The PDK used here is ASAP7 with modified .lib files: the timing, capacitance and power values were changed, while the .lef, .gds and wire RC files are unchanged. All results below are for the modified .lib, and differ from what the original PDK gives.

`src/rtl/dc_seq_ctrl_if.sv`:
```
// Configuration channel for dc_seq_ctrl: start/step/skip offered under a
// valid/ready handshake from the control-register block.
interface dc_seq_ctrl_if #(
    parameter int WIDTH = 7
);
    // Handshake: a transfer happens on every rising clock edge where
    // cfg_valid and cfg_ready are both high. The master holds cfg_valid and
    // the three fields stable until that edge. cfg_ready never depends on
    // cfg_valid.
    logic             cfg_valid;
    logic             cfg_ready;
    logic [WIDTH-1:0] cfg_start;
    logic [WIDTH-1:0] cfg_step;
    logic [WIDTH-1:0] cfg_skip;

    modport master (
        output cfg_valid,
        output cfg_start,
        output cfg_step,
        output cfg_skip,
        input  cfg_ready
    );

    modport slave (
        input  cfg_valid,
        input  cfg_start,
        input  cfg_step,
        input  cfg_skip,
        output cfg_ready
    );
endinterface

```
`src/rtl/dc_seq_ctrl.sv`:
```
// Sequencing controller for the skip down-counter: IDLE/RUN/PAUSE/DONE.
// Define DC_SEQ_WRAP_EN to reload start on underflow instead of stopping.
module dc_seq_ctrl #(
    parameter int WIDTH     = 7,
    parameter int DEF_START = 127,
    parameter int DEF_STEP  = 2,
    parameter int DEF_SKIP  = 7
) (
    input  logic             clock,
    input  logic             reset,
    dc_seq_ctrl_if.slave     cfg_bus,
    input  logic             go,
    input  logic             pause,
    input  logic             abort,
    output logic [WIDTH-1:0] count,
    output logic             busy,
    output logic             done,
    output logic             skip_hit,
    output logic [1:0]       fsm_state
);

    typedef enum logic [1:0] {
        S_IDLE  = 2'd0,
        S_RUN   = 2'd1,
        S_PAUSE = 2'd2,
        S_DONE  = 2'd3
    } state_t;

    state_t           state;
    state_t           state_nx;

    logic [WIDTH-1:0] start_r;
    logic [WIDTH-1:0] step_r;
    logic [WIDTH-1:0] skip_r;
    logic [WIDTH-1:0] count_nx;
    logic             skip_hit_nx;

`ifdef DC_SEQ_WRAP_EN
    logic             wrap_pulse;
    logic             wrap_nx;
`endif

    // Datapath: one or two subtractions, borrow from the extra top bit.
    logic [WIDTH:0]   diff1;
    logic [WIDTH:0]   diff2;
    logic [WIDTH-1:0] d1;
    logic [WIDTH-1:0] d2;
    logic             b1;
    logic             b2;
    logic             skip_case;
    logic             underflow;
    logic [WIDTH-1:0] next_val;

    assign diff1     = {1'b0, count} - {1'b0, step_r};
    assign d1        = diff1[WIDTH-1:0];
    assign b1        = diff1[WIDTH];
    assign diff2     = {1'b0, d1} - {1'b0, step_r};
    assign d2        = diff2[WIDTH-1:0];
    assign b2        = diff2[WIDTH];
    assign skip_case = !b1 && (d1 == skip_r);
    assign underflow = b1 || (skip_case && b2);
    assign next_val  = skip_case ? d2 : d1;

    logic cfg_fire;
    logic ready_int;

    assign ready_int = (state == S_IDLE) || (state == S_DONE);
    assign cfg_fire  = cfg_bus.cfg_valid && ready_int;

    // FSM state register
    always_ff @(posedge clock or posedge reset) begin
        if (reset) begin
            state <= S_IDLE;
        end else begin
            state <= state_nx;
        end
    end

    // FSM next-state logic; abort outranks pause, go and underflow
    always_comb begin
        state_nx = state;
        case (state)
            S_IDLE: begin
                if (cfg_fire) begin
                    state_nx = S_IDLE;
                end else if (go) begin
                    state_nx = S_RUN;
                end
            end
            S_DONE: begin
                if (cfg_fire || abort) begin
                    state_nx = S_IDLE;
                end else if (go) begin
                    state_nx = S_RUN;
                end
            end
            S_RUN: begin
                if (abort) begin
                    state_nx = S_IDLE;
                end else if (pause) begin
                    state_nx = S_PAUSE;
                end else if (underflow) begin
`ifdef DC_SEQ_WRAP_EN
                    state_nx = S_RUN;
`else
                    state_nx = S_DONE;
`endif
                end
            end
            S_PAUSE: begin
                if (abort) begin
                    state_nx = S_IDLE;
                end else if (!pause) begin
                    state_nx = S_RUN;
                end
            end
            default: state_nx = S_IDLE;
        endcase
    end

    // FSM outputs
    always_comb begin
        busy              = (state == S_RUN) || (state == S_PAUSE);
        cfg_bus.cfg_ready = ready_int;
        fsm_state         = state;
`ifdef DC_SEQ_WRAP_EN
        done              = wrap_pulse;
`else
        done              = (state == S_DONE);
`endif
    end

    // Count update; a handshake beats go in the same cycle
    always_comb begin
        count_nx    = count;
        skip_hit_nx = 1'b0;
`ifdef DC_SEQ_WRAP_EN
        wrap_nx     = 1'b0;
`endif
        if (cfg_fire) begin
            count_nx = cfg_bus.cfg_start;
        end else begin
            case (state)
                S_IDLE: begin
                    if (go) begin
                        count_nx = start_r;
                    end
                end
                S_DONE: begin
                    if (abort || go) begin
                        count_nx = start_r;
                    end
                end
                S_RUN: begin
                    if (abort) begin
                        count_nx = start_r;
                    end else if (!pause) begin
                        if (underflow) begin
`ifdef DC_SEQ_WRAP_EN
                            count_nx = start_r;
                            wrap_nx  = 1'b1;
`else
                            count_nx = count;
`endif
                        end else begin
                            count_nx    = next_val;
                            skip_hit_nx = skip_case;
                        end
                    end
                end
                S_PAUSE: begin
                    if (abort) begin
                        count_nx = start_r;
                    end
                end
                default: count_nx = count;
            endcase
        end
    end

    // Configuration and count registers; a zero step is stored as one
    always_ff @(posedge clock or posedge reset) begin
        if (reset) begin
            start_r  <= WIDTH'(DEF_START);
            step_r   <= WIDTH'(DEF_STEP);
            skip_r   <= WIDTH'(DEF_SKIP);
            count    <= WIDTH'(DEF_START);
            skip_hit <= 1'b0;
        end else begin
            if (cfg_fire) begin
                start_r <= cfg_bus.cfg_start;
                step_r  <= (cfg_bus.cfg_step == '0) ? WIDTH'(1) : cfg_bus.cfg_step;
                skip_r  <= cfg_bus.cfg_skip;
            end
            count    <= count_nx;
            skip_hit <= skip_hit_nx;
        end
    end

`ifdef DC_SEQ_WRAP_EN
    always_ff @(posedge clock or posedge reset) begin
        if (reset) begin
            wrap_pulse <= 1'b0;
        end else begin
            wrap_pulse <= wrap_nx;
        end
    end
`endif

endmodule

```
`src/flat_wrapper.sv`:
```
// flat-port wrapper written by rule: the top's interface ports become plain ports
module dc_seq_ctrl_flat 
#(
    parameter int WIDTH     = 7,
    parameter int DEF_START = 127,
    parameter int DEF_STEP  = 2,
    parameter int DEF_SKIP  = 7
)
  (clock, reset, go, pause, abort, count, busy, done, skip_hit, fsm_state, cfg_bus_cfg_valid, cfg_bus_cfg_start, cfg_bus_cfg_step, cfg_bus_cfg_skip, cfg_bus_cfg_ready);
  dc_seq_ctrl_if #(.WIDTH(WIDTH)) cfg_bus_i ();
  input  logic clock;
  input  logic reset;
  input  logic go;
  input  logic pause;
  input  logic abort;
  output logic [WIDTH-1:0] count;
  output logic busy;
  output logic done;
  output logic skip_hit;
  output logic [1:0] fsm_state;
  input wire logic [$bits(cfg_bus_i.cfg_valid)-1:0] cfg_bus_cfg_valid;
  input wire logic [$bits(cfg_bus_i.cfg_start)-1:0] cfg_bus_cfg_start;
  input wire logic [$bits(cfg_bus_i.cfg_step)-1:0] cfg_bus_cfg_step;
  input wire logic [$bits(cfg_bus_i.cfg_skip)-1:0] cfg_bus_cfg_skip;
  output wire logic [$bits(cfg_bus_i.cfg_ready)-1:0] cfg_bus_cfg_ready;
  assign cfg_bus_i.cfg_valid = cfg_bus_cfg_valid;
  assign cfg_bus_i.cfg_start = cfg_bus_cfg_start;
  assign cfg_bus_i.cfg_step = cfg_bus_cfg_step;
  assign cfg_bus_i.cfg_skip = cfg_bus_cfg_skip;
  assign cfg_bus_cfg_ready = cfg_bus_i.cfg_ready;
  dc_seq_ctrl #(.WIDTH(WIDTH), .DEF_START(DEF_START), .DEF_STEP(DEF_STEP), .DEF_SKIP(DEF_SKIP)) u_core (.clock(clock), .reset(reset), .cfg_bus(cfg_bus_i), .go(go), .pause(pause), .abort(abort), .count(count), .busy(busy), .done(done), .skip_hit(skip_hit), .fsm_state(fsm_state));
endmodule
```
`config.mk`:
```
export PLATFORM = asap7
export DESIGN_NAME = dc_seq_ctrl_flat
export DESIGN_NICKNAME = d
export VERILOG_FILES = /design/src/rtl/dc_seq_ctrl_if.sv /design/src/rtl/dc_seq_ctrl.sv /design/src/flat_wrapper.sv
export SDC_FILE = /design/constraint.sdc
export NUM_CORES = 1
export LEC_CHECK = 0
export BUFFER_PORTS_ARGS = -buffer_cell BUFx2_ASAP7_75t_R
export CORE_MARGIN = 2.5
export CORE_UTILIZATION = 53
export CORNER = TC
export CTS_CLUSTER_DIAMETER = 25
export DETAILED_ROUTE_END_ITERATION = 6
export PLACE_DENSITY = 0.79
export SLEW_MARGIN = 20
export SYNTH_ARGS = -nofsm -noshare
export SYNTH_HDL_FRONTEND = slang
export SYNTH_SLANG_ARGS = --single-unit
export TC_NLDM_LIB_FILES = /design/modified/asap7sc7p5t_AO_RVT_TT_nldm_211120.lib /design/modified/asap7sc7p5t_INVBUF_RVT_TT_nldm_220122.lib /design/modified/asap7sc7p5t_OA_RVT_TT_nldm_211120.lib /design/modified/asap7sc7p5t_SIMPLE_RVT_TT_nldm_211120.lib /design/modified/asap7sc7p5t_SEQ_RVT_TT_nldm_220123.lib
export TNS_END_PERCENT = 30
```
`constraint.sdc`:
```
# times in ps, capacitances in fF
create_clock -name clock -period 610 [get_ports clock]
set_clock_uncertainty 5 [all_clocks]
set_input_delay 122 -clock clock [delete_from_list [all_inputs] [get_ports clock]]
set_output_delay 122 -clock clock [all_outputs]
set_load 10 [all_outputs]
```
`asap7_excerpts/config.mk`:
```
# Excerpt of asap7/config.mk
# A value set with ?= is a default, which the design's own settings replace.
export DONT_USE_CELLS          = *x1p*_ASAP7* *xp*_ASAP7*
export DONT_USE_CELLS          += SDF* ICG*
export MIN_ROUTING_LAYER       ?= M2
export MIN_CLK_ROUTING_LAYER   ?= M4
export MAX_ROUTING_LAYER       ?= M7
```
`asap7_excerpts/tech.lef`:
```
# Excerpt of asap7/lef/asap7_tech_1x_201209.lef
LAYER M1
  TYPE ROUTING ;
  DIRECTION VERTICAL ;
  PITCH 0.036 ;
  WIDTH 0.018 ;
END M1
LAYER M2
  TYPE ROUTING ;
  DIRECTION HORIZONTAL ;
  WIDTH 0.018 ;
  PITCH 0.045 0.036 ;
END M2
LAYER M3
  TYPE ROUTING ;
  DIRECTION VERTICAL ;
  PITCH 0.036 ;
  WIDTH 0.018 ;
END M3
LAYER M4
  TYPE ROUTING ;
  DIRECTION HORIZONTAL ;
  PITCH 0.048 ;
  WIDTH 0.024 ;
END M4
LAYER M5
  TYPE ROUTING ;
  DIRECTION VERTICAL ;
  PITCH 0.048 ;
  WIDTH 0.024 ;
END M5
LAYER M6
  TYPE ROUTING ;
  DIRECTION HORIZONTAL ;
  PITCH 0.064 ;
  WIDTH 0.032 ;
END M6
LAYER M7
  TYPE ROUTING ;
  DIRECTION VERTICAL ;
  PITCH 0.064 ;
  WIDTH 0.032 ;
  TYPE ROUTING ;
  DIRECTION VERTICAL ;
END M7
# Excerpt of asap7/lef/asap7sc7p5t_28_R_1x_220121a.lef
SITE asap7sc7p5t
  CLASS CORE ;
  SIZE 0.054 BY 0.270 ;
END asap7sc7p5t
```
`asap7_excerpts/setRC.tcl`:
```
# Excerpt of asap7/setRC.tcl
# Resistance in kohm and capacitance in fF, per um of wire. Final timing uses extracted values instead.
set_layer_rc -layer M2 -resistance 4.62311E-02 -capacitance 1.84542E-01
set_layer_rc -layer M3 -resistance 3.63251E-02 -capacitance 1.53955E-01
set_layer_rc -layer M4 -resistance 2.03083E-02 -capacitance 1.89434E-01
set_layer_rc -layer M5 -resistance 1.93005E-02 -capacitance 1.71593E-01
set_layer_rc -layer M6 -resistance 1.18619E-02 -capacitance 1.76146E-01
set_layer_rc -layer M7 -resistance 1.25311E-02 -capacitance 1.47030E-01
set_wire_rc -signal -resistance 3.23151E-02 -capacitance 1.73323E-01
set_wire_rc -clock -resistance 5.13971E-02 -capacitance 1.44549E-01
```
`asap7_excerpts/modified/cells.lib`:
```
/* modified .lib: these are not the original PDK's values */
/* Excerpt of the modified library that the flow read. Cells: for some kinds of gate, the type with
   the most instances after synthesis (run 1). Some cells of the worst setup path after synthesis
   (run 1) are included. Delay tables are given for some arcs of that path, cut to the rows and
   columns near its slews and loads. Where several tables fit an arc's edges, the slowest sets its
   delay; tables that set no delay on this path are left out. Further tables are examples, with
   their first few index points only. All files have the units and conditions of the first.
   Everything else is left out. */
/* /design/modified/asap7sc7p5t_AO_RVT_TT_nldm_211120.lib (modified) */
library (asap7sc7p5t_AO_RVT_TT_nldm_211120) {
  delay_model : table_lookup;
  capacitive_load_unit (1,ff);
  leakage_power_unit : "1pW";
  time_unit : "1ps";
  voltage_unit : "1V";
  nom_voltage : 0.7;
  lu_table_template (delay_template_7x7_x1) {
    variable_1 : input_net_transition;
    variable_2 : total_output_net_capacitance;
  }
  cell (AO21x1_ASAP7_75t_R) {
    area : 0.08748;
    leakage_power () {
      value : 230.533;
    }
    pin (Y) {
      direction : output;
      function : "(A1 * A2) + (B)";
      timing () {
        related_pin : "B";
        timing_sense : positive_unate;
        timing_type : combinational;
        when : "(!A1 * A2)";
        cell_rise (delay_template_7x7_x1) {
          index_1 ("10, 20");
          index_2 ("1.44, 2.88");
          values ( \
            "15.8145, 20.789", \
            "18.3456, 23.3302" \
          );
        }
      }
    }
    pin (A1) {
      direction : input;
      capacitance : 0.578266;
      rise_capacitance : 0.578266;
      fall_capacitance : 0.569378;
    }
    pin (A2) {
      direction : input;
      capacitance : 0.592821;
      rise_capacitance : 0.592821;
      fall_capacitance : 0.592394;
    }
    pin (B) {
      direction : input;
      capacitance : 0.593566;
      rise_capacitance : 0.58709;
      fall_capacitance : 0.593566;
    }
  }
}
/* /design/modified/asap7sc7p5t_INVBUF_RVT_TT_nldm_220122.lib (modified) */
library (asap7sc7p5t_INVBUF_RVT_TT_nldm_211120) {
  lu_table_template (delay_template_7x7_x1) {
    variable_1 : input_net_transition;
    variable_2 : total_output_net_capacitance;
  }
  cell (BUFx2_ASAP7_75t_R) {
    area : 0.0729;
    leakage_power () {
      value : 266.031;
    }
    pin (Y) {
      direction : output;
      function : "A";
    }
    pin (A) {
      direction : input;
      capacitance : 0.539622;
      rise_capacitance : 0.539622;
      fall_capacitance : 0.539572;
    }
  }
  cell (BUFx3_ASAP7_75t_R) {
    area : 0.08748;
    pin (Y) {
      direction : output;
      function : "A";
      timing () {
        related_pin : "A";
        timing_sense : positive_unate;
        timing_type : combinational;
        cell_fall (delay_template_7x7_x1) {
          index_1 ("5, 10, 20, 40");
          index_2 ("1.44, 2.88, 5.76");
          values ( \
            "22.4633, 25.47, 30.5443", \
            "24.7494, 27.7646, 32.8369", \
            "29.7304, 32.7191, 37.7633", \
            "38.1086, 41.2528, 46.4642" \
          );
        }
      }
    }
    pin (A) {
      direction : input;
      capacitance : 0.635886;
      rise_capacitance : 0.635886;
      fall_capacitance : 0.635862;
    }
  }
  cell (INVx1_ASAP7_75t_R) {
    area : 0.04374;
    leakage_power () {
      value : 111.015;
    }
    pin (Y) {
      direction : output;
      function : "!A";
      timing () {
        related_pin : "A";
        timing_sense : negative_unate;
        timing_type : combinational;
        cell_rise (delay_template_7x7_x1) {
          index_1 ("10, 20, 40, 80");
          index_2 ("0.72, 1.44, 2.88");
          values ( \
            "11.3092, 15.1007, 22.5068", \
            "15.0712, 19.8492, 27.514", \
            "20.3969, 26.9082, 36.7069", \
            "27.4089, 36.5603, 50.3629" \
          );
        }
      }
    }
    pin (A) {
      direction : input;
      capacitance : 0.582732;
      rise_capacitance : 0.582732;
      fall_capacitance : 0.582468;
    }
  }
}
/* /design/modified/asap7sc7p5t_OA_RVT_TT_nldm_211120.lib (modified) */
library (asap7sc7p5t_OA_RVT_TT_nldm_211120) {
  lu_table_template (delay_template_7x7_x1) {
    variable_1 : input_net_transition;
    variable_2 : total_output_net_capacitance;
  }
  power_lut_template (power_template_7x7_x1) {
    variable_1 : input_transition_time;
    variable_2 : total_output_net_capacitance;
  }
  cell (OA211x2_ASAP7_75t_R) {
    area : 0.11664;
    pin (Y) {
      direction : output;
      function : "(A1 * B * C) + (A2 * B * C)";
      timing () {
        related_pin : "B";
        timing_sense : positive_unate;
        timing_type : combinational;
        when : "(A1 * A2 * C)";
        cell_fall (delay_template_7x7_x1) {
          index_1 ("10, 20");
          index_2 ("1.44, 2.88, 5.76");
          values ( \
            "41.624, 46.1923, 53.4132", \
            "45.3535, 49.8997, 57.1695" \
          );
        }
      }
    }
    pin (A1) {
      direction : input;
      capacitance : 0.419759;
      rise_capacitance : 0.415486;
      fall_capacitance : 0.419759;
    }
    pin (A2) {
      direction : input;
      capacitance : 0.444541;
      rise_capacitance : 0.44432;
      fall_capacitance : 0.444541;
    }
    pin (B) {
      direction : input;
      capacitance : 0.338678;
      rise_capacitance : 0.338678;
      fall_capacitance : 0.333292;
    }
    pin (C) {
      direction : input;
      capacitance : 0.34783;
      rise_capacitance : 0.34783;
      fall_capacitance : 0.340436;
    }
  }
  cell (OA21x2_ASAP7_75t_R) {
    area : 0.10206;
    leakage_power () {
      value : 483.676;
    }
    pin (Y) {
      direction : output;
      function : "(A1 * B) + (A2 * B)";
      internal_power () {
        related_pin : "B";
        when : "(!A1 * A2)";
        rise_power (power_template_7x7_x1) {
          index_1 ("5, 10, 20");
          index_2 ("1.44, 2.88");
          values ( \
            "0.18193, 0.190722", \
            "0.178051, 0.186578", \
            "0.173668, 0.177616" \
          );
        }
      }
    }
    pin (A1) {
      direction : input;
      capacitance : 0.477028;
      rise_capacitance : 0.470545;
      fall_capacitance : 0.477028;
    }
    pin (A2) {
      direction : input;
      capacitance : 0.503006;
      rise_capacitance : 0.502175;
      fall_capacitance : 0.503006;
    }
    pin (B) {
      direction : input;
      capacitance : 0.492482;
      rise_capacitance : 0.492482;
      fall_capacitance : 0.485995;
    }
  }
}
/* /design/modified/asap7sc7p5t_SIMPLE_RVT_TT_nldm_211120.lib (modified) */
library (asap7sc7p5t_SIMPLE_RVT_TT_nldm_211120) {
  lu_table_template (delay_template_7x7_x1) {
    variable_1 : input_net_transition;
    variable_2 : total_output_net_capacitance;
  }
  power_lut_template (power_template_7x7_x1) {
    variable_1 : input_transition_time;
    variable_2 : total_output_net_capacitance;
  }
  cell (AND2x2_ASAP7_75t_R) {
    area : 0.08748;
    pin (Y) {
      direction : output;
      function : "(A * B)";
      timing () {
        related_pin : "A";
        timing_sense : positive_unate;
        timing_type : combinational;
        cell_rise (delay_template_7x7_x1) {
          index_1 ("10, 20, 40, 80");
          index_2 ("1.44, 2.88");
          values ( \
            "21.0531, 24.6965", \
            "23.4076, 27.0447", \
            "27.2787, 30.9766", \
            "32.8403, 36.6965" \
          );
        }
      }
    }
    pin (A) {
      direction : input;
      capacitance : 0.376994;
      rise_capacitance : 0.376994;
      fall_capacitance : 0.36668;
    }
    pin (B) {
      direction : input;
      capacitance : 0.410531;
      rise_capacitance : 0.410299;
      fall_capacitance : 0.410531;
    }
  }
  cell (AND3x1_ASAP7_75t_R) {
    area : 0.08748;
    leakage_power () {
      value : 185.398;
    }
    pin (Y) {
      direction : output;
      function : "(A * B * C)";
    }
    pin (A) {
      direction : input;
      capacitance : 0.460009;
      rise_capacitance : 0.4595;
      fall_capacitance : 0.460009;
    }
    pin (B) {
      direction : input;
      capacitance : 0.431352;
      rise_capacitance : 0.431352;
      fall_capacitance : 0.422059;
    }
    pin (C) {
      direction : input;
      capacitance : 0.430786;
      rise_capacitance : 0.430786;
      fall_capacitance : 0.420636;
    }
  }
  cell (FAx1_ASAP7_75t_R) {
    area : 0.20412;
    leakage_power () {
      value : 443.475;
    }
    pin (CON) {
      direction : output;
      function : "(!A * !B) + (!A * !CI) + (!B * !CI)";
      timing () {
        related_pin : "B";
        timing_sense : negative_unate;
        timing_type : combinational;
        when : "(A * !CI)";
        cell_fall (delay_template_7x7_x1) {
          index_1 ("5, 10, 20");
          index_2 ("1.44, 2.88");
          values ( \
            "25.9831, 36.8199", \
            "27.9834, 38.8288", \
            "32.2097, 43.1569" \
          );
        }
      }
    }
    pin (SN) {
      direction : output;
      function : "(A * B * !CI) + (A * !B * CI) + (!A * B * CI) + (!A * !B * !CI)";
    }
    pin (A) {
      direction : input;
      capacitance : 1.84523;
      rise_capacitance : 1.84152;
      fall_capacitance : 1.84523;
    }
    pin (B) {
      direction : input;
      capacitance : 2.01668;
      rise_capacitance : 2.01582;
      fall_capacitance : 2.01668;
    }
    pin (CI) {
      direction : input;
      capacitance : 1.5094;
      rise_capacitance : 1.50722;
      fall_capacitance : 1.5094;
    }
  }
  cell (NAND2x1_ASAP7_75t_R) {
    area : 0.08748;
    leakage_power () {
      value : 248.161;
    }
    pin (Y) {
      direction : output;
      function : "(!A) + (!B)";
      timing () {
        related_pin : "B";
        timing_sense : negative_unate;
        timing_type : combinational;
        cell_rise (delay_template_7x7_x1) {
          index_1 ("10, 20");
          index_2 ("1.44, 2.88");
          values ( \
            "18.1727, 26.2784", \
            "23.1563, 31.2591" \
          );
        }
      }
    }
    pin (A) {
      direction : input;
      capacitance : 0.821852;
      rise_capacitance : 0.821852;
      fall_capacitance : 0.791796;
    }
    pin (B) {
      direction : input;
      capacitance : 0.821975;
      rise_capacitance : 0.82074;
      fall_capacitance : 0.821975;
    }
  }
  cell (NOR2x1_ASAP7_75t_R) {
    area : 0.08748;
    leakage_power () {
      value : 215.825;
    }
    pin (Y) {
      direction : output;
      function : "(!A * !B)";
      timing () {
        related_pin : "A";
        timing_sense : negative_unate;
        timing_type : combinational;
        cell_fall (delay_template_7x7_x1) {
          index_1 ("20, 40");
          index_2 ("0.72, 1.44");
          values ( \
            "19.9451, 23.9831", \
            "26.4394, 32.1053" \
          );
        }
      }
    }
    pin (A) {
      direction : input;
      capacitance : 0.841142;
      rise_capacitance : 0.809544;
      fall_capacitance : 0.841142;
    }
    pin (B) {
      direction : input;
      capacitance : 0.854431;
      rise_capacitance : 0.854431;
      fall_capacitance : 0.852356;
    }
  }
  cell (OR3x1_ASAP7_75t_R) {
    area : 0.08748;
    leakage_power () {
      value : 206.464;
    }
    pin (Y) {
      direction : output;
      function : "(A) + (B) + (C)";
    }
    pin (A) {
      direction : input;
      capacitance : 0.467292;
      rise_capacitance : 0.467292;
      fall_capacitance : 0.465635;
    }
    pin (B) {
      direction : input;
      capacitance : 0.436919;
      rise_capacitance : 0.427977;
      fall_capacitance : 0.436919;
    }
    pin (C) {
      direction : input;
      capacitance : 0.437145;
      rise_capacitance : 0.427369;
      fall_capacitance : 0.437145;
    }
  }
  cell (OR4x1_ASAP7_75t_R) {
    area : 0.10206;
    pin (Y) {
      direction : output;
      function : "(A) + (B) + (C) + (D)";
      timing () {
        related_pin : "B";
        timing_sense : positive_unate;
        timing_type : combinational;
        cell_fall (delay_template_7x7_x1) {
          index_1 ("10, 20, 40");
          index_2 ("0.72, 1.44, 2.88");
          values ( \
            "30.759, 34.3076, 40.0453", \
            "32.6566, 36.1957, 41.9328", \
            "36.6939, 40.2211, 45.9934" \
          );
        }
      }
    }
    pin (A) {
      direction : input;
      capacitance : 0.470978;
      rise_capacitance : 0.470978;
      fall_capacitance : 0.468073;
    }
    pin (B) {
      direction : input;
      capacitance : 0.435965;
      rise_capacitance : 0.427448;
      fall_capacitance : 0.435965;
    }
    pin (C) {
      direction : input;
      capacitance : 0.432744;
      rise_capacitance : 0.424253;
      fall_capacitance : 0.432744;
    }
    pin (D) {
      direction : input;
      capacitance : 0.448113;
      rise_capacitance : 0.438286;
      fall_capacitance : 0.448113;
    }
  }
  cell (TIEHIx1_ASAP7_75t_R) {
    area : 0.04374;
    leakage_power () {
      value : 1.21003;
    }
    pin (H) {
      direction : output;
      function : "1";
    }
  }
  cell (XNOR2x2_ASAP7_75t_R) {
    area : 0.16038;
    leakage_power () {
      value : 380.825;
    }
    pin (Y) {
      direction : output;
      function : "(A * B) + (!A * !B)";
      timing () {
        related_pin : "A";
        timing_sense : positive_unate;
        timing_type : combinational;
        when : "B";
        cell_rise (delay_template_7x7_x1) {
          index_1 ("5, 10, 20");
          index_2 ("1.44, 2.88");
          values ( \
            "23.0144, 26.8985", \
            "24.2279, 28.1114", \
            "26.5906, 30.4612" \
          );
        }
      }
      internal_power () {
        related_pin : "B";
        when : "!A";
        rise_power (power_template_7x7_x1) {
          index_1 ("5, 10, 20");
          index_2 ("1.44, 2.88, 5.76");
          values ( \
            "0.572938, 0.582109, 0.59112", \
            "0.568306, 0.577097, 0.585778", \
            "0.561485, 0.570276, 0.579451" \
          );
        }
      }
    }
    pin (A) {
      direction : input;
      capacitance : 1.00183;
      rise_capacitance : 0.997445;
      fall_capacitance : 1.00183;
    }
    pin (B) {
      direction : input;
      capacitance : 0.968558;
      rise_capacitance : 0.968558;
      fall_capacitance : 0.860843;
    }
  }
}
/* /design/modified/asap7sc7p5t_SEQ_RVT_TT_nldm_220123.lib (modified) */
library (asap7sc7p5t_SEQ_RVT_TT_nldm_220123) {
  lu_table_template (delay_template_7x7) {
    variable_1 : input_net_transition;
    variable_2 : total_output_net_capacitance;
  }
  power_lut_template (passive_power_template_7x1) {
    variable_1 : input_transition_time;
  }
  cell (DFFASRHQNx1_ASAP7_75t_R) {
    area : 0.37908;
    leakage_power () {
      value : 683.875;
    }
    pin (QN) {
      direction : output;
      function : "IQN";
      timing () {
        related_pin : "CLK";
        timing_sense : non_unate;
        timing_type : rising_edge;
        cell_fall (delay_template_7x7) {
          index_1 ("5, 10");
          index_2 ("2.88, 5.76");
          values ( \
            "59.8223, 71.7743", \
            "61.3614, 73.3133" \
          );
        }
      }
    }
    pin (CLK) {
      direction : input;
      capacitance : 0.379577;
      rise_capacitance : 0.379577;
      fall_capacitance : 0.378099;
      internal_power () {
        when : "(!D * !RESETN * !SETN * !QN)";
        rise_power (passive_power_template_7x1) {
          index_1 ("5, 10");
          values ( \
            "0.403191, 0.398803" \
          );
        }
      }
    }
    pin (D) {
      direction : input;
      capacitance : 0.460577;
      rise_capacitance : 0.460577;
      fall_capacitance : 0.458179;
    }
    pin (RESETN) {
      direction : input;
      capacitance : 0.606628;
      rise_capacitance : 0.606628;
      fall_capacitance : 0.604606;
    }
    pin (SETN) {
      direction : input;
      capacitance : 0.885149;
      rise_capacitance : 0.883337;
      fall_capacitance : 0.885149;
    }
    ff (IQN,IQNN) {
      clear : "!SETN";
      clocked_on : "CLK";
      next_state : "!D";
      preset : "!RESETN";
    }
  }
}
```
The following results are with the modified .lib, not the original.
* Word-level counts from Yosys, hierarchy flattened
Index checks and enable logic that the tools add are counted.
** Cells by class
- Add/subtract/negate cells :: 2
- Multiply operators :: 0
- Div/mod/pow operators :: 0
- Order comparisons :: 0
- Equality and inequality tests :: 11
- Shift operators :: 0
- Muxes and demuxes :: 24
- Bitwise gates (word level) :: 0
- Reduce and logical (&&, ||, !) cells :: 13
** Operators by type and width (number)
- two-way mux 7 bit :: 9
- one-hot mux 7 bit (4 select lines) :: 1
- two-way mux 2 bit :: 8
- subtractor 7 x 7 -> 8 bit :: 2
- inequality test 4 x 3 -> 1 bit, second input constant :: 2
- one-hot mux 2 bit (4 select lines) :: 1
- equality test 7 bit :: 1
- zero test 7 bit :: 1
- inequality test 3 x 2 -> 1 bit, second input constant :: 2
- logical OR 1 bit :: 5
- two-way mux 1 bit :: 5
- AND reduction 5 bit :: 1
- equality test 2 bit, second input constant :: 2
- inequality test 4 bit, second input constant :: 1
- logical AND 1 bit :: 3
- inequality test 3 x 1 -> 1 bit, second input constant :: 1
- inequality test 3 bit, second input constant :: 1
- equality test 2 x 1 -> 1 bit, second input constant :: 1
- zero test 2 bit :: 1
- AND reduction 2 bit :: 1
- zero test 1 bit :: 1
** Word-level totals
- Register bits after elaboration :: 31
- Bits in latches :: 0
- Memory bits (writable) :: 0
- Bits in read-only memories :: 0
- Output and inout port bits :: 13
- Memories kept :: 0

* Longest topological paths before layout
Gate-level depths: netlist (run 1).
- Depth after elaboration :: 10
- Mapped depth :: 19
- Gate-level depth less buffers :: 18

* Least setup slack after synthesis (run 1)
No wires, ideal clock.
- Path kind :: reg-to-reg
- Start :: register u_core.step_r[0]
- End :: register u_core.count[3]
- Library setup time :: 7.4 ps
- Data arrival time :: 649.7 ps
- Data required time :: 597.6 ps
- Slack :: -52.0 ps
- Stages on the path, launching flop included :: 20
- Path buffers :: 1
- Path through :: DFFASRHQNx1 > INVx1 > AND2x2 > FAx1 > AO22x1 > AO21x1 > OA21x2 > NAND2x1 > NAND2x1 > FAx1 > INVx1 > NOR2x1 > OA211x2 > OR4x1 > OA211x2 > AO21x1 > AO31x2 > OR5x1 > OA211x2 > BUFx3
** On the way
- Cells in the longest elaborated chain, start to end :: 9
- Elaborated cells between the ends (all ways) :: 15
- Those cells by class :: add/sub (2); eq/ne (2); mux (6); reduce/logical (5)
** Ends and longest elaborated chain
- start, declared :: line dc_seq_ctrl.sv:33 : logic [WIDTH-1:0] step_r;
- start signal, assigned :: line dc_seq_ctrl.sv:185 : step_r <= WIDTH'(DEF_STEP);
- start signal, assigned :: line dc_seq_ctrl.sv:192 : step_r <= (cfg_bus.cfg_step == '0) ? WIDTH'(1) : cfg_bus.cfg_step;
- branches (longest 9 deep; another with subtractor 7 x 7 -> 8 bit)
- end signal, assigned :: line dc_seq_ctrl.sv:187 : count <= WIDTH'(DEF_START);
- end signal, assigned :: line dc_seq_ctrl.sv:195 : count <= count_nx;
- end, declared :: line dc_seq_ctrl.sv:15 : output logic [WIDTH-1:0] count,
Several ways; the timed one is not identified. The select of a mux whose other input is x is not followed.
A chain may end at the register's enable or synchronous reset.

* Worst setup path after layout (run 1)
Ends and elaborated chain as after synthesis.

* The excerpt's cells in the synthesized netlist (run 1)
** Instances and area
- DFFASRHQNx1 :: number 31, area of all instances 11.751 um^2
- OA21x2 :: number 28, area of all instances 2.858 um^2
- NAND2x1 :: number 26, area of all instances 2.274 um^2
- INVx1 :: number 20, area of all instances 0.875 um^2
- AND3x1 :: number 19, area of all instances 1.662 um^2
- XNOR2x2 :: number 16, area of all instances 2.566 um^2
- AO21x1 :: number 16, area of all instances 1.400 um^2
- OR3x1 :: number 11, area of all instances 0.962 um^2
- BUFx2 :: number 11, area of all instances 0.802 um^2
- NOR2x1 :: number 10, area of all instances 0.875 um^2
- OA211x2 :: number 6, area of all instances 0.700 um^2
- AND2x2 :: number 6, area of all instances 0.525 um^2
- OR4x1 :: number 4, area of all instances 0.408 um^2
- FAx1 :: number 2, area of all instances 0.408 um^2
- BUFx3 :: number 1, area of all instances 0.087 um^2
- TIEHIx1 :: number 1, area of all instances 0.044 um^2
- types not in the excerpt (24) :: number 70, area of all instances 9.390 um^2
- all cells :: number 278, area of all instances 37.587 um^2

* Slew, load and delay along the worst setup path after synthesis (run 1)
No wires, ideal clock.
** Launch
- Path kind :: reg-to-reg
- Clock arrival at the launching flip-flop :: 0.0 ps
** Arcs
- DFFASRHQNx1 :: arc CLK -> QN, edges rise -> fall, input slew 0.0 ps, load capacitance 2.92 fF, cell delay 58.5 ps
- INVx1 :: arc A -> Y, edges fall -> rise, input slew 34.2 ps, load capacitance 1.19 fF, cell delay 22.8 ps
- AND2x2 :: arc A -> Y, edges rise -> rise, input slew 25.8 ps, load capacitance 2.61 fF, cell delay 27.5 ps
- FAx1 :: arc B -> CON, edges rise -> fall, input slew 17.6 ps, load capacitance 1.96 fF, cell delay 35.2 ps
- FAx1 :: arc CON -> SN, edges fall -> rise, input slew 54.2 ps, load capacitance 1.87 fF, cell delay 43.8 ps
- AO22x1 :: arc B1 -> Y, edges rise -> rise, input slew 87.7 ps, load capacitance 0.59 fF, cell delay 28.1 ps
- AO21x1 :: arc B -> Y, edges rise -> rise, input slew 11.1 ps, load capacitance 1.50 fF, cell delay 16.3 ps
- OA21x2 :: arc A2 -> Y, edges rise -> rise, input slew 16.7 ps, load capacitance 2.54 fF, cell delay 30.3 ps
- NAND2x1 :: arc B -> Y, edges rise -> fall, input slew 19.3 ps, load capacitance 1.25 fF, cell delay 16.8 ps
- NAND2x1 :: arc B -> Y, edges fall -> rise, input slew 19.4 ps, load capacitance 1.51 fF, cell delay 23.2 ps
- FAx1 :: arc CI -> CON, edges rise -> fall, input slew 30.6 ps, load capacitance 2.79 fF, cell delay 44.9 ps
- INVx1 :: arc A -> Y, edges fall -> rise, input slew 66.7 ps, load capacitance 0.81 fF, cell delay 26.1 ps
- NOR2x1 :: arc A -> Y, edges rise -> fall, input slew 30.1 ps, load capacitance 0.34 fF, cell delay 20.7 ps
- OA211x2 :: arc C -> Y, edges fall -> fall, input slew 19.0 ps, load capacitance 0.44 fF, cell delay 44.0 ps
- OR4x1 :: arc B -> Y, edges fall -> fall, input slew 13.7 ps, load capacitance 0.33 fF, cell delay 29.6 ps
- OA211x2 :: arc B -> Y, edges fall -> fall, input slew 10.1 ps, load capacitance 0.59 fF, cell delay 39.0 ps
- AO21x1 :: arc B -> Y, edges fall -> fall, input slew 14.3 ps, load capacitance 1.88 fF, cell delay 23.6 ps
- AO31x2 :: arc A3 -> Y, edges fall -> fall, input slew 15.0 ps, load capacitance 3.69 fF, cell delay 23.4 ps
- OR5x1 :: arc A -> Y, edges fall -> fall, input slew 14.1 ps, load capacitance 0.33 fF, cell delay 31.3 ps
- OA211x2 :: arc B -> Y, edges fall -> fall, input slew 11.5 ps, load capacitance 0.64 fF, cell delay 39.6 ps
- BUFx3 :: arc A -> Y, edges fall -> fall, input slew 14.5 ps, load capacitance 0.46 fF, cell delay 24.9 ps
** At the end point
- Data arrival time :: 649.7 ps
- Data required time :: 597.6 ps
- Slack :: -52.0 ps

The following results are with the modified .lib, not the original.
==> results by group, run 1 <==
Clock network
  • CTS root buf: BUFx2
  • TritonCTS buffer count: 5
  • CTS H-tree lvls: 2
  • Cts hold-fix bufs: 0
  • TritonCTS clock tree: done
  • Clock latency on the worst-skew pair: 70 ps
  • Max clock buf depth: 2
  • Clock-pin slew on the worst setup and hold paths: 35 ps
  • CTS Sinks: 31
  • Post-cts repair resize count: 0

Route
  • Final wirelength: 814 um
  • Residual DRC count: 0
  • Routed vias: 2838
  • First-pass DRT Iterations: 3
  • Wire length per cell: 1.97 um
  • Final ANT Viol Nets: 0
  • First DRT Iteration DRCs: between 90 and 100
  • Post-DR vias/cell: roughly 6.9

Logic synthesis
  • Seq cells post-synth: 31
  • Main synth FF type: DFFASRHQNx1
  • Commonest cells post-synth: DFFASRHQNx1, OA21x2, NAND2x1, INVx1, AND3x1
  • Synth async-reset ratio: 100%
  • Ys Warns: 1
  • Area contributors post-synth: DFFASRHQNx1, OA21x2, XNOR2x2
  • Yosys top cell by area: DFFASRHQNx1
  • Mean Syn Cell Area: about 0.14 sq um
  • Yosys top cell area share: 31.3%
  • Unique cell type count in the Yosys netlist: 40
  • Cell Area, Synth: 37.6 sq um
  • Register area share after synthesis: roughly 31%
  • Syn Inst Count: 278
  • Count leader, synth: DFFASRHQNx1

Global routing
  • GRT Residual Overflow: 0
  • GR Util M3: 11.4%
  • First-pass GRT wire length: approximately 1300 um
  • Overall Global Routing Usage: 5.46%
  • Vias in the first global route: 2571
  • M4 usage: 1.49%
  • Most used routing layer in global routing: M3
  • GR Util M2: between 10% and 20%
  • Pin count of the biggest net entering global routing: 32

Finish
  • Ant diodes: 0
  • Share of cells above drive strength 1: 41.2%
  • Layout area overhead: 18.3%
  • Fin nets: between 300 and 400

Timing
  • Hold slack: 45.8 ps
  • Max Slew Vio Count: 0
  • Final setup viols: 0
  • Period utilization: 99.5%
  • Tightest Pin Transition: 195 ps
  • Slew Limit Headroom: 39.0%
  • RSZ-0062 raised after global routing: true
  • Final min period: 607 ps
  • Max frequency: 1650 MHz
  • Hold Violations, Final: 0

Floorplanning
  • CORE AREA: 67.8 sq um
  • Die extent in y: 13.4 um
  • Die Footprint: 180 sq um
  • Die width: 13.4 um
  • Starting density of the core: 55.4%
  • FP Rows: 30
  • I/O pin total: 40

Critical path
  • CP max FO: 7
  • Worst Setup Start Kind: flop
  • Origin of the critical flop-to-flop path: u_core.step_r[0]
  • Critical Path RT: 673 ps
  • Reg2reg end: u_core.count[3]
  • WP data arrival: 670 ps
  • Critical path class: reg2reg
  • Setup crit end kind: flop
  • Reg2reg path depth: 18
  • FF-to-FF setup slack: 3 ps

Placed design
  • Buffers on Ports: 39
  • Routability Congestion: 0.589
  • HPWL after detailed placement: 648 um

Hold path
  • Worst Hold Launch: u_core.start_r[1]
  • Cells on Worst Hold Path: 1
  • HP Class: reg2reg
  • WHS Endpoint: u_core.start_r[1]

Status
  • Status: finished, final reports clean

Job
  • Max-Cap Viols: 0
-- critical path: stages (launching register included) --
cell	delay [ps]
DFFASRHQNx1	63
INVx2	19
AND2x4	22
FAx1	71
AO22x1	26
AO21x1	16
OA21x2	32
NAND2x2	18
NAND2x2	21
FAx1	35
INVx1	24
NOR2x1	17
OA211x2	43
OR4x1	30
OA211x2	40
AO21x1	25
AO31x2	26
OR5x1	34
OA211x2	39
-- area by class of cell --
type | count | area [sq um]
clock buffers | 8 | 0.787
flip-flops and latches | 31 | 11.8
inverters | 27 | 1.33
multi-input cells | 204 | 23.4
repair buffers | 53 | 4.13
well taps | 60 | 1.75
fillers | 375 | 23.3
tie cells | 31 | 1.36
-- metrics by stage --
step / setup slack, ps / TNS (ps) / std cells / util [%] / cell area [sq um]
2_1_floorplan: -38.2 / -94.8 / 308 / - / 39.1
3_3_place_gp: 13.5 / 0 / 401 / 63.8 / 43.2
3_5_place_dp: 2.67 / 0 / 401 / 63.8 / 43.2
4_1_cts: 2.90 / 0 / 410 / 65.1 / 44.1
5_1_grt: -16.7 / -71.4 / 414 / 65.6 / 44.5
6_report: 2.97 / 0 / 414 / 65.6 / 44.5
-- state kept, by name, indices dropped and copies added, names as in the netlist --
signal	count
u_core.skip_r	7
u_core.count	7
u_core.start_r	7
u_core.step_r	7
u_core.fsm_state	2
u_core.skip_hit	1
-- logic make-up (layout without fill, tap and decap cells) --
logic type	after synthesis	count (layout)	synth area share, %
compound gates	82	82	25.7
xor+xnor	29	29	12.6
fa+ha+maj	4	4	1.78
buf+inv	42	88	6.94
flops	31	31	31.3
other cells	1	31	0.116
simple gates	89	89	21.6
-- what timing repair did --
item,in CTS,in global routing
setup buffers,1,4
gates cloned,0,0
pin swaps,1,4
endpoints found under the setup margin,2,7
-- cells in the final DEF (no fill, tap or decap), drive strengths merged, types with 2 or more instances in the layout --
cell,n
DFFASRHQN,31
BUF,61
OA22,2
OA21,28
AOI22,5
OR4,4
MAJ,2
NOR2,10
NAND2,26
OR2,2
AND2,6
XNOR2,21
AO221,3
OAI21,2
INV,27
FA,2
AO222,2
AOI21,8
XOR2,8
AND4,8
AO21,16
AND3,19
OR3,11
OA211,6
TIEHI,31
AO22,5
-- worst max path at each step --
stage,from,end,slack (ps),depth (start not counted)
3_3_place_gp,u_core.step_r[0],u_core.count[3],13,18
2_1_floorplan,u_core.step_r[0],u_core.count[3],-38,19
4_1_cts,u_core.step_r[0],u_core.count[3],3,18
6_report,u_core.step_r[0],u_core.count[3],3,18
5_1_grt,u_core.step_r[0],u_core.skip_hit,-17,18
3_5_place_dp,u_core.step_r[0],u_core.count[3],3,18
-- routing by layer --
layer	vias to the layer above	wire length, um
M1	1076	-
M2	1550	270
M3	177	417
M4	35	75
M5	0	49
M6	0	0
M7	-	0
Power of run 1 is left out: the tool's default activity adds up to more than one toggle a clock period on the data nets, which glitch-free logic cannot reach.
==> run 2: changes to the inputs <==
--- a/config.mk
+++ b/config.mk
@@ -5,7 +5,7 @@
 export SDC_FILE = /design/constraint.sdc
 export NUM_CORES = 1
 export LEC_CHECK = 0
-export BUFFER_PORTS_ARGS = -buffer_cell BUFx2_ASAP7_75t_R
+export BUFFER_PORTS_ARGS = -buffer_cell BUFx3_ASAP7_75t_R
 export CORE_MARGIN = 2.5
 export CORE_UTILIZATION = 53
 export CORNER = TC
==> constraint.sdc (replaced) <==
# times in ps, capacitances in fF
create_clock -name clock -period 540 [get_ports clock]
set_clock_uncertainty 5 [all_clocks]
set_input_delay 108 -clock clock [delete_from_list [all_inputs] [get_ports clock]]
set_output_delay 108 -clock clock [all_outputs]
set_load 10 [all_outputs]
The following results are with the modified .lib, not the original.
==> run 2 against run 1 <==
The run now ends with setup timing unresolved. Critical path depth decreased by 1. Non-clock buffer count is 17 higher. Register-to-register slack got worse by 59 ps. Wire length increased by 2.2%. First-iteration DRC count is 22% higher. Global-route usage grew 0.19 points. Setup slack got worse by 59 ps.
==> results by group, run 2 (same netlist as run 1, synthesis figures left out) <==
Finish
  • Post-route cell area: 46.4 sq um (+4.4%)
  • Fin nets: 399 (+4.5%)
  • Share of cells above drive strength 1: 43.9% (+2.7 points)
  • Most frequent cells in the layout: BUFx3, DFFASRHQNx1, TIEHIx1
  • Ant diodes: 0 (unchanged)
  • Non-filler cells, final: 431 (+4.1%)
  • Commonest non-fill, non-tap cell in the layout: BUFx3
  • Layout area overhead: 23.4%

Clock network
  • Clock latency on the worst-skew pair: 72 ps (+2 ps)
  • CTS H-tree lvls: 2 (unchanged)
  • CTS Sinks: 31 (unchanged)
  • TritonCTS clock tree: done
  • Post-cts repair resize count: 0 (unchanged)
  • CTS root buf: BUFx2
  • Clock-pin slew on the worst setup and hold paths: 39 ps (+3 ps)
  • Cts hold-fix bufs: 0 (unchanged)
  • TritonCTS buffer count: 5 (unchanged)
  • Max clock buf depth: 2 (unchanged)

Timing
  • Final setup viols: 9 (+9)
  • Tightest Pin Transition: 173 ps (-21.7 ps)
  • Slew Limit Headroom: 45.8% (+6.8 points)
  • Max Slew Vio Count: 0 (unchanged)
  • RSZ-0062 raised after global routing: true
  • Final min period: 596 ps (-10.8 ps)
  • Hold Violations, Final: 0 (unchanged)
  • Max frequency: 1680 MHz (+1.8%)
  • Period utilization: 110% (+11 points)
  • Final worst setup slack: -56.3 ps (-59.2 ps)

Critical path
  • Crit-path cells: INVx2 > AND2x4 > FAx1 > MAJx2 > MAJx2 > XNOR2x1 > INVx2 > FAx1 > INVx1 > NOR2x1 > OA211x2 > OR4x1 > OA211x2 > AO21x1 > AO31x2 > OR5x1 > OA211x2
  • Setup crit end kind: flop
  • Slowest stage cell, crit path: DFFASRHQNx1
  • Critical path class: reg2reg
  • FF-to-FF setup slack: -56 ps (-59 ps)
  • Top cell by count, worst path: OA211x2
  • Largest stage delay, worst path: 63 ps (-8 ps)
  • Critical Path RT: 604 ps (-69 ps)
  • CP max FO: 7 (unchanged)
  • Buf/Inv on CP: 3 (+1)
  • WP data arrival: 660 ps (-10 ps)
  • Worst Setup Start Kind: flop
  • CP top delay family: compound AO/OA/AOI/OAI gates

Route
  • Residual DRC count: 0 (unchanged)
  • Post-DR vias/cell: 6.73 (-1.8%)
  • Final ANT Viol Nets: 0 (unchanged)
  • Routed vias: 2900 (+2.2%)
  • Wire length per cell: 1.93 um (-1.8%)
  • First-pass DRT Iterations: 4 (+1)
  • Final wirelength: 832 um (+2.2%)
  • First DRT Iteration DRCs: 112 (+22%)

Global routing
  • Overall Global Routing Usage: 5.65% (+0.19 points)
  • Vias in the first global route: 2685 (+4.4%)
  • First-pass GRT wire length: 1330 um (+3.7%)
  • Pin count of the biggest net entering global routing: 32 (unchanged)
  • GRT Residual Overflow: 0 (unchanged)

Floorplanning
  • I/O pin total: 40 (unchanged)
  • CORE AREA: 67.8 sq um (unchanged)
  • Die Footprint: 180 sq um (unchanged)
  • Starting density of the core: 55.4% (unchanged)
  • Die width: 13.4 um (unchanged)
  • Die extent in y: 13.4 um (unchanged)
  • FP Rows: 30 (unchanged)

Placed design
  • Routability Congestion: 0.586 (-0.48%)
  • HPWL after detailed placement: 675 um (+4.2%)
  • Buffers on Ports: 39 (unchanged)
  • Cells after DPL: 418 (+4.2%)
  • Post-DP Area: 45.3 sq um (+4.8%)

Status
  • Status: finished, violations left
  • Failing checks: setup timing

Job
  • Max-Cap Viols: 0 (unchanged)

Hold path
  • HP Class: reg2reg
## run 2: changes by cell type in the layout (fill, tap and decap cells not counted), sizes merged
cell,before,now
BUF,61,76
INV,27,29
## run 2: through the flow
stage                     worst slack [ps]  hold WS, ps  setup TNS, ps  utilization (%)
after floorplan                       -108         45.2           -705                -
after global placement               -51.0         47.2           -386             66.8
after detailed placement             -65.8         47.4           -515             66.8
after CTS                            -53.7         45.8           -389             68.3
after global routing                 -73.6         48.2           -582             68.4
final                                -56.3         45.9           -425             68.4
## run 2: worst paths after layout
kind,to,start,cells past startpoint
worst max-delay path,u_core.count[3],u_core.step_r[0],17
worst min-delay path,u_core.start_r[1],u_core.start_r[1],1
worst max register to register,u_core.count[3],u_core.step_r[0],17
worst min register to register,u_core.start_r[1],u_core.start_r[1],1
max in group asynchronous,u_core.count[6],reset,3
min in group asynchronous,u_core.step_r[6],reset,3
## run 2: metal layers
| metal | share of wire, % | wire length (um) | vias up | track usage [%] |
|---|---|---|---|---|
| M7 | 0 | 0 | - | 0 |
| M6 | 0 | 0 | 0 | 0 |
| M5 | 5.4 | 45 | 0 | 2.19 |
| M4 | 10 | 83 | 37 | 1.52 |
| M3 | 52 | 431 | 183 | 12.0 |
| M2 | 33 | 272 | 1570 | 11.5 |
| M1 | - | - | 1110 | - |
## run 2: what timing repair did
action,4_1_cts,5_1_grt
endpoints found under the hold margin,0,0
setup buffers,4,1
pin swaps,11,1
setup endpoints to repair,9,9
## run 2: worst register-to-register path: stages (launching register included)
cell         delay [ps]
DFFASRHQNx1          63
INVx2                17
AND2x4               22
FAx1                 31
MAJx2                55
MAJx2                44
XNOR2x1              27
INVx2                19
FAx1                 32
INVx1                24
NOR2x1               17
OA211x2              43
OR4x1                30
OA211x2              40
AO21x1               25
AO31x2               26
OR5x1                34
OA211x2              39
## run 2: final cells by class
class | count | area [sq um]
clock buffer | 6 | 0.539
clock inverter | 2 | 0.131
fill | 392 | 21.4
inverter | 27 | 1.33
multi-input combinational | 204 | 23.4
sequential | 31 | 11.8
tap | 60 | 1.75
tie | 31 | 1.36
timing repair buffer | 70 | 6.18
Power of run 2 is left out for the same reason.
==> run 3: changes to the inputs <==
--- a/config.mk
+++ b/config.mk
@@ -9,6 +9,7 @@
 export CORE_MARGIN = 2.5
 export CORE_UTILIZATION = 53
 export CORNER = TC
+export CTS_BUF_LIST = BUFx16f_ASAP7_75t_R
 export CTS_CLUSTER_DIAMETER = 25
 export DETAILED_ROUTE_END_ITERATION = 6
 export PLACE_DENSITY = 0.79
The following results are with the modified .lib, not the original.
==> run 3 against run 2 <==
The flow still finishes with violations (setup timing). Via count about the same. Critical path type unchanged. Non-clock buffer count decreased by 1. Fmax decreased by 0.24%. Worst hold slack improved by 1.5 ps. Sequential share of layout area decreased by 0.55 points.
==> results by group, run 3 (same netlist as run 1, synthesis figures left out) <==
Status
  • Status: finished, violations left
  • Failing checks: setup timing

Clock network
  • Clock latency on the worst-skew pair: 55 ps (-17 ps)
  • Post-cts repair resize count: 0 (unchanged)
  • Max clock buf depth: 2 (unchanged)
  • TritonCTS buffer count: 5 (unchanged)
  • CTS root buf: BUFx16f
  • TritonCTS clock tree: done
  • Clock-pin slew on the worst setup and hold paths: 13 ps (-26 ps)
  • Cts hold-fix bufs: 0 (unchanged)
  • CTS Sinks: 31 (unchanged)
  • CTS H-tree lvls: 2 (unchanged)

Finish
  • Most frequent cells in the layout: BUFx3, DFFASRHQNx1, TIEHIx1
  • Fillers: 375 (-4.3%)
  • Register area: 11.8 sq um (unchanged)
  • Multi-input gate area: 23.4 sq um (unchanged)
  • Layout area overhead: 26.1%
  • Fin nets: 398 (-0.25%)
  • Commonest non-fill, non-tap cell in the layout: BUFx3
  • Share of cells above drive strength 1: 43.5% (-0.42 points)
  • Non-filler cells, final: 430 (-0.23%)
  • Ant diodes: 0 (unchanged)

Route
  • Wire length per cell: 1.96 um (+1.6%)
  • Final wirelength: 843 um (+1.3%)
  • Residual DRC count: 0 (unchanged)
  • Final ANT Viol Nets: 0 (unchanged)
  • First-pass DRT Iterations: 2 (-2)
  • Routed vias: 2901 (+0.034%)
  • First DRT Iteration DRCs: 109 (-2.7%)
  • Post-DR vias/cell: 6.75 (+0.27%)

Global routing
  • GRT Residual Overflow: 0 (unchanged)
  • Pin count of the biggest net entering global routing: 32 (unchanged)
  • First-pass GRT wire length: 1340 um (+0.60%)
  • Overall Global Routing Usage: 5.69% (+0.038 points)
  • Vias in the first global route: 2696 (+0.41%)

Timing
  • RSZ-0062 raised after global routing: true
  • Max Slew Vio Count: 0 (unchanged)
  • Period utilization: 111% (+0.27 points)
  • Hold Violations, Final: 0 (unchanged)
  • Final min period: 598 ps (+1.45 ps)
  • Slew Limit Headroom: 45.7% (-0.15 points)
  • Final setup viols: 9 (unchanged)
  • Final worst setup slack: -57.7 ps (-1.45 ps)
  • Max frequency: 1670 MHz (-0.24%)
  • Tightest Pin Transition: 174 ps (+0.493 ps)

Critical path
  • WP data arrival: 642 ps (-19 ps)
  • Worst Setup Start Kind: flop
  • CP max FO: 7 (unchanged)
  • Critical path class: reg2reg
  • Critical Path RT: 584 ps (-20 ps)
  • Setup crit end kind: flop

Placed design
  • HPWL after detailed placement: 675 um (unchanged)
  • Cells after DPL: 418 (unchanged)
  • Routability Congestion: 0.586 (unchanged)
  • Buffers on Ports: 39 (unchanged)

Floorplanning
  • I/O pin total: 40 (unchanged)
  • Starting density of the core: 55.4% (unchanged)
  • Die extent in y: 13.4 um (unchanged)
  • FP Rows: 30 (unchanged)
  • Die Footprint: 180 sq um (unchanged)
  • CORE AREA: 67.8 sq um (unchanged)
  • Die width: 13.4 um (unchanged)

Hold path
  • HP Class: reg2reg

Job
  • Max-Cap Viols: 0 (unchanged)
==> run 3: changes by cell type in the layout (fill, tap and decap cells not counted), sizes merged <==
cell | previous run | this run
BUF | 76 | 74
INV | 29 | 30
==> run 3: worst paths after layout <==
kind	slack, ps	startpoint	cells past startpoint	to
min in group asynchronous	103	reset	3	u_core.fsm_state[0]
max in group asynchronous	354	reset	3	u_core.count[6]
min	47	u_core.start_r[1]	1	u_core.start_r[1]
min reg2reg	47	u_core.start_r[1]	1	u_core.start_r[1]
max reg2reg	-58	u_core.step_r[0]	17	u_core.count[3]
max	-58	u_core.step_r[0]	17	u_core.count[3]
==> run 3: cell type report <==
cell class | count | share of cell area (%)
tie | 31 | 2.86
multi-input combinational | 204 | 49.3
sequential | 31 | 24.8
inverter | 27 | 2.80
timing repair buffer | 69 | 12.9
clock buffer | 5 | 3.38
clock inverter | 3 | 0.369
tap | 60 | 3.69
==> run 3: per-layer routing <==
metal  GRT usage [%]  wire length (um)  part of all wire (%)
M7                 0                 0                     0
M6                 0                 0                     0
M5              2.08                45                   5.3
M4              1.52                76                   9.0
M3              12.2               440                    52
M2              11.7               281                    33
==> run 3: worst max-delay path, cell delays in order (launching register included) <==
cell	delay (ps)
DFFASRHQNx1	58
INVx2	18
AND2x4	23
FAx1	31
MAJx2	55
MAJx2	43
XNOR2x1	27
INVx2	19
FAx1	32
INVx1	24
NOR2x1	17
OA211x2	43
OR4x1	30
OA211x2	40
AO21x1	25
AO31x2	26
OR5x1	33
OA211x2	39
==> run 3: metrics by stage <==
| step | utilization (%) | instance area, sq um | setup WS [ps] | hold WS [ps] | TNS, ps |
|---|---|---|---|---|---|
| floorplan | - | 39.1 | -108 | 45.2 | -705 |
| global placement | 66.8 | 45.3 | -51.0 | 47.2 | -386 |
| CTS | 69.9 | 47.4 | -48.8 | 47.3 | -340 |
| detailed placement | 66.8 | 45.3 | -65.8 | 47.4 | -515 |
| global route | 69.9 | 47.4 | -74.6 | 50.0 | -582 |
| finish | 69.9 | 47.4 | -57.7 | 47.4 | -428 |
==> run 3: timing repair <==
| action | in CTS | in global routing |
|---|---|---|
| setup buffers | 4 | 0 |
| endpoints found under the setup margin | 9 | 9 |
| pin swaps | 10 | 0 |
Power of run 3 is left out for the same reason.
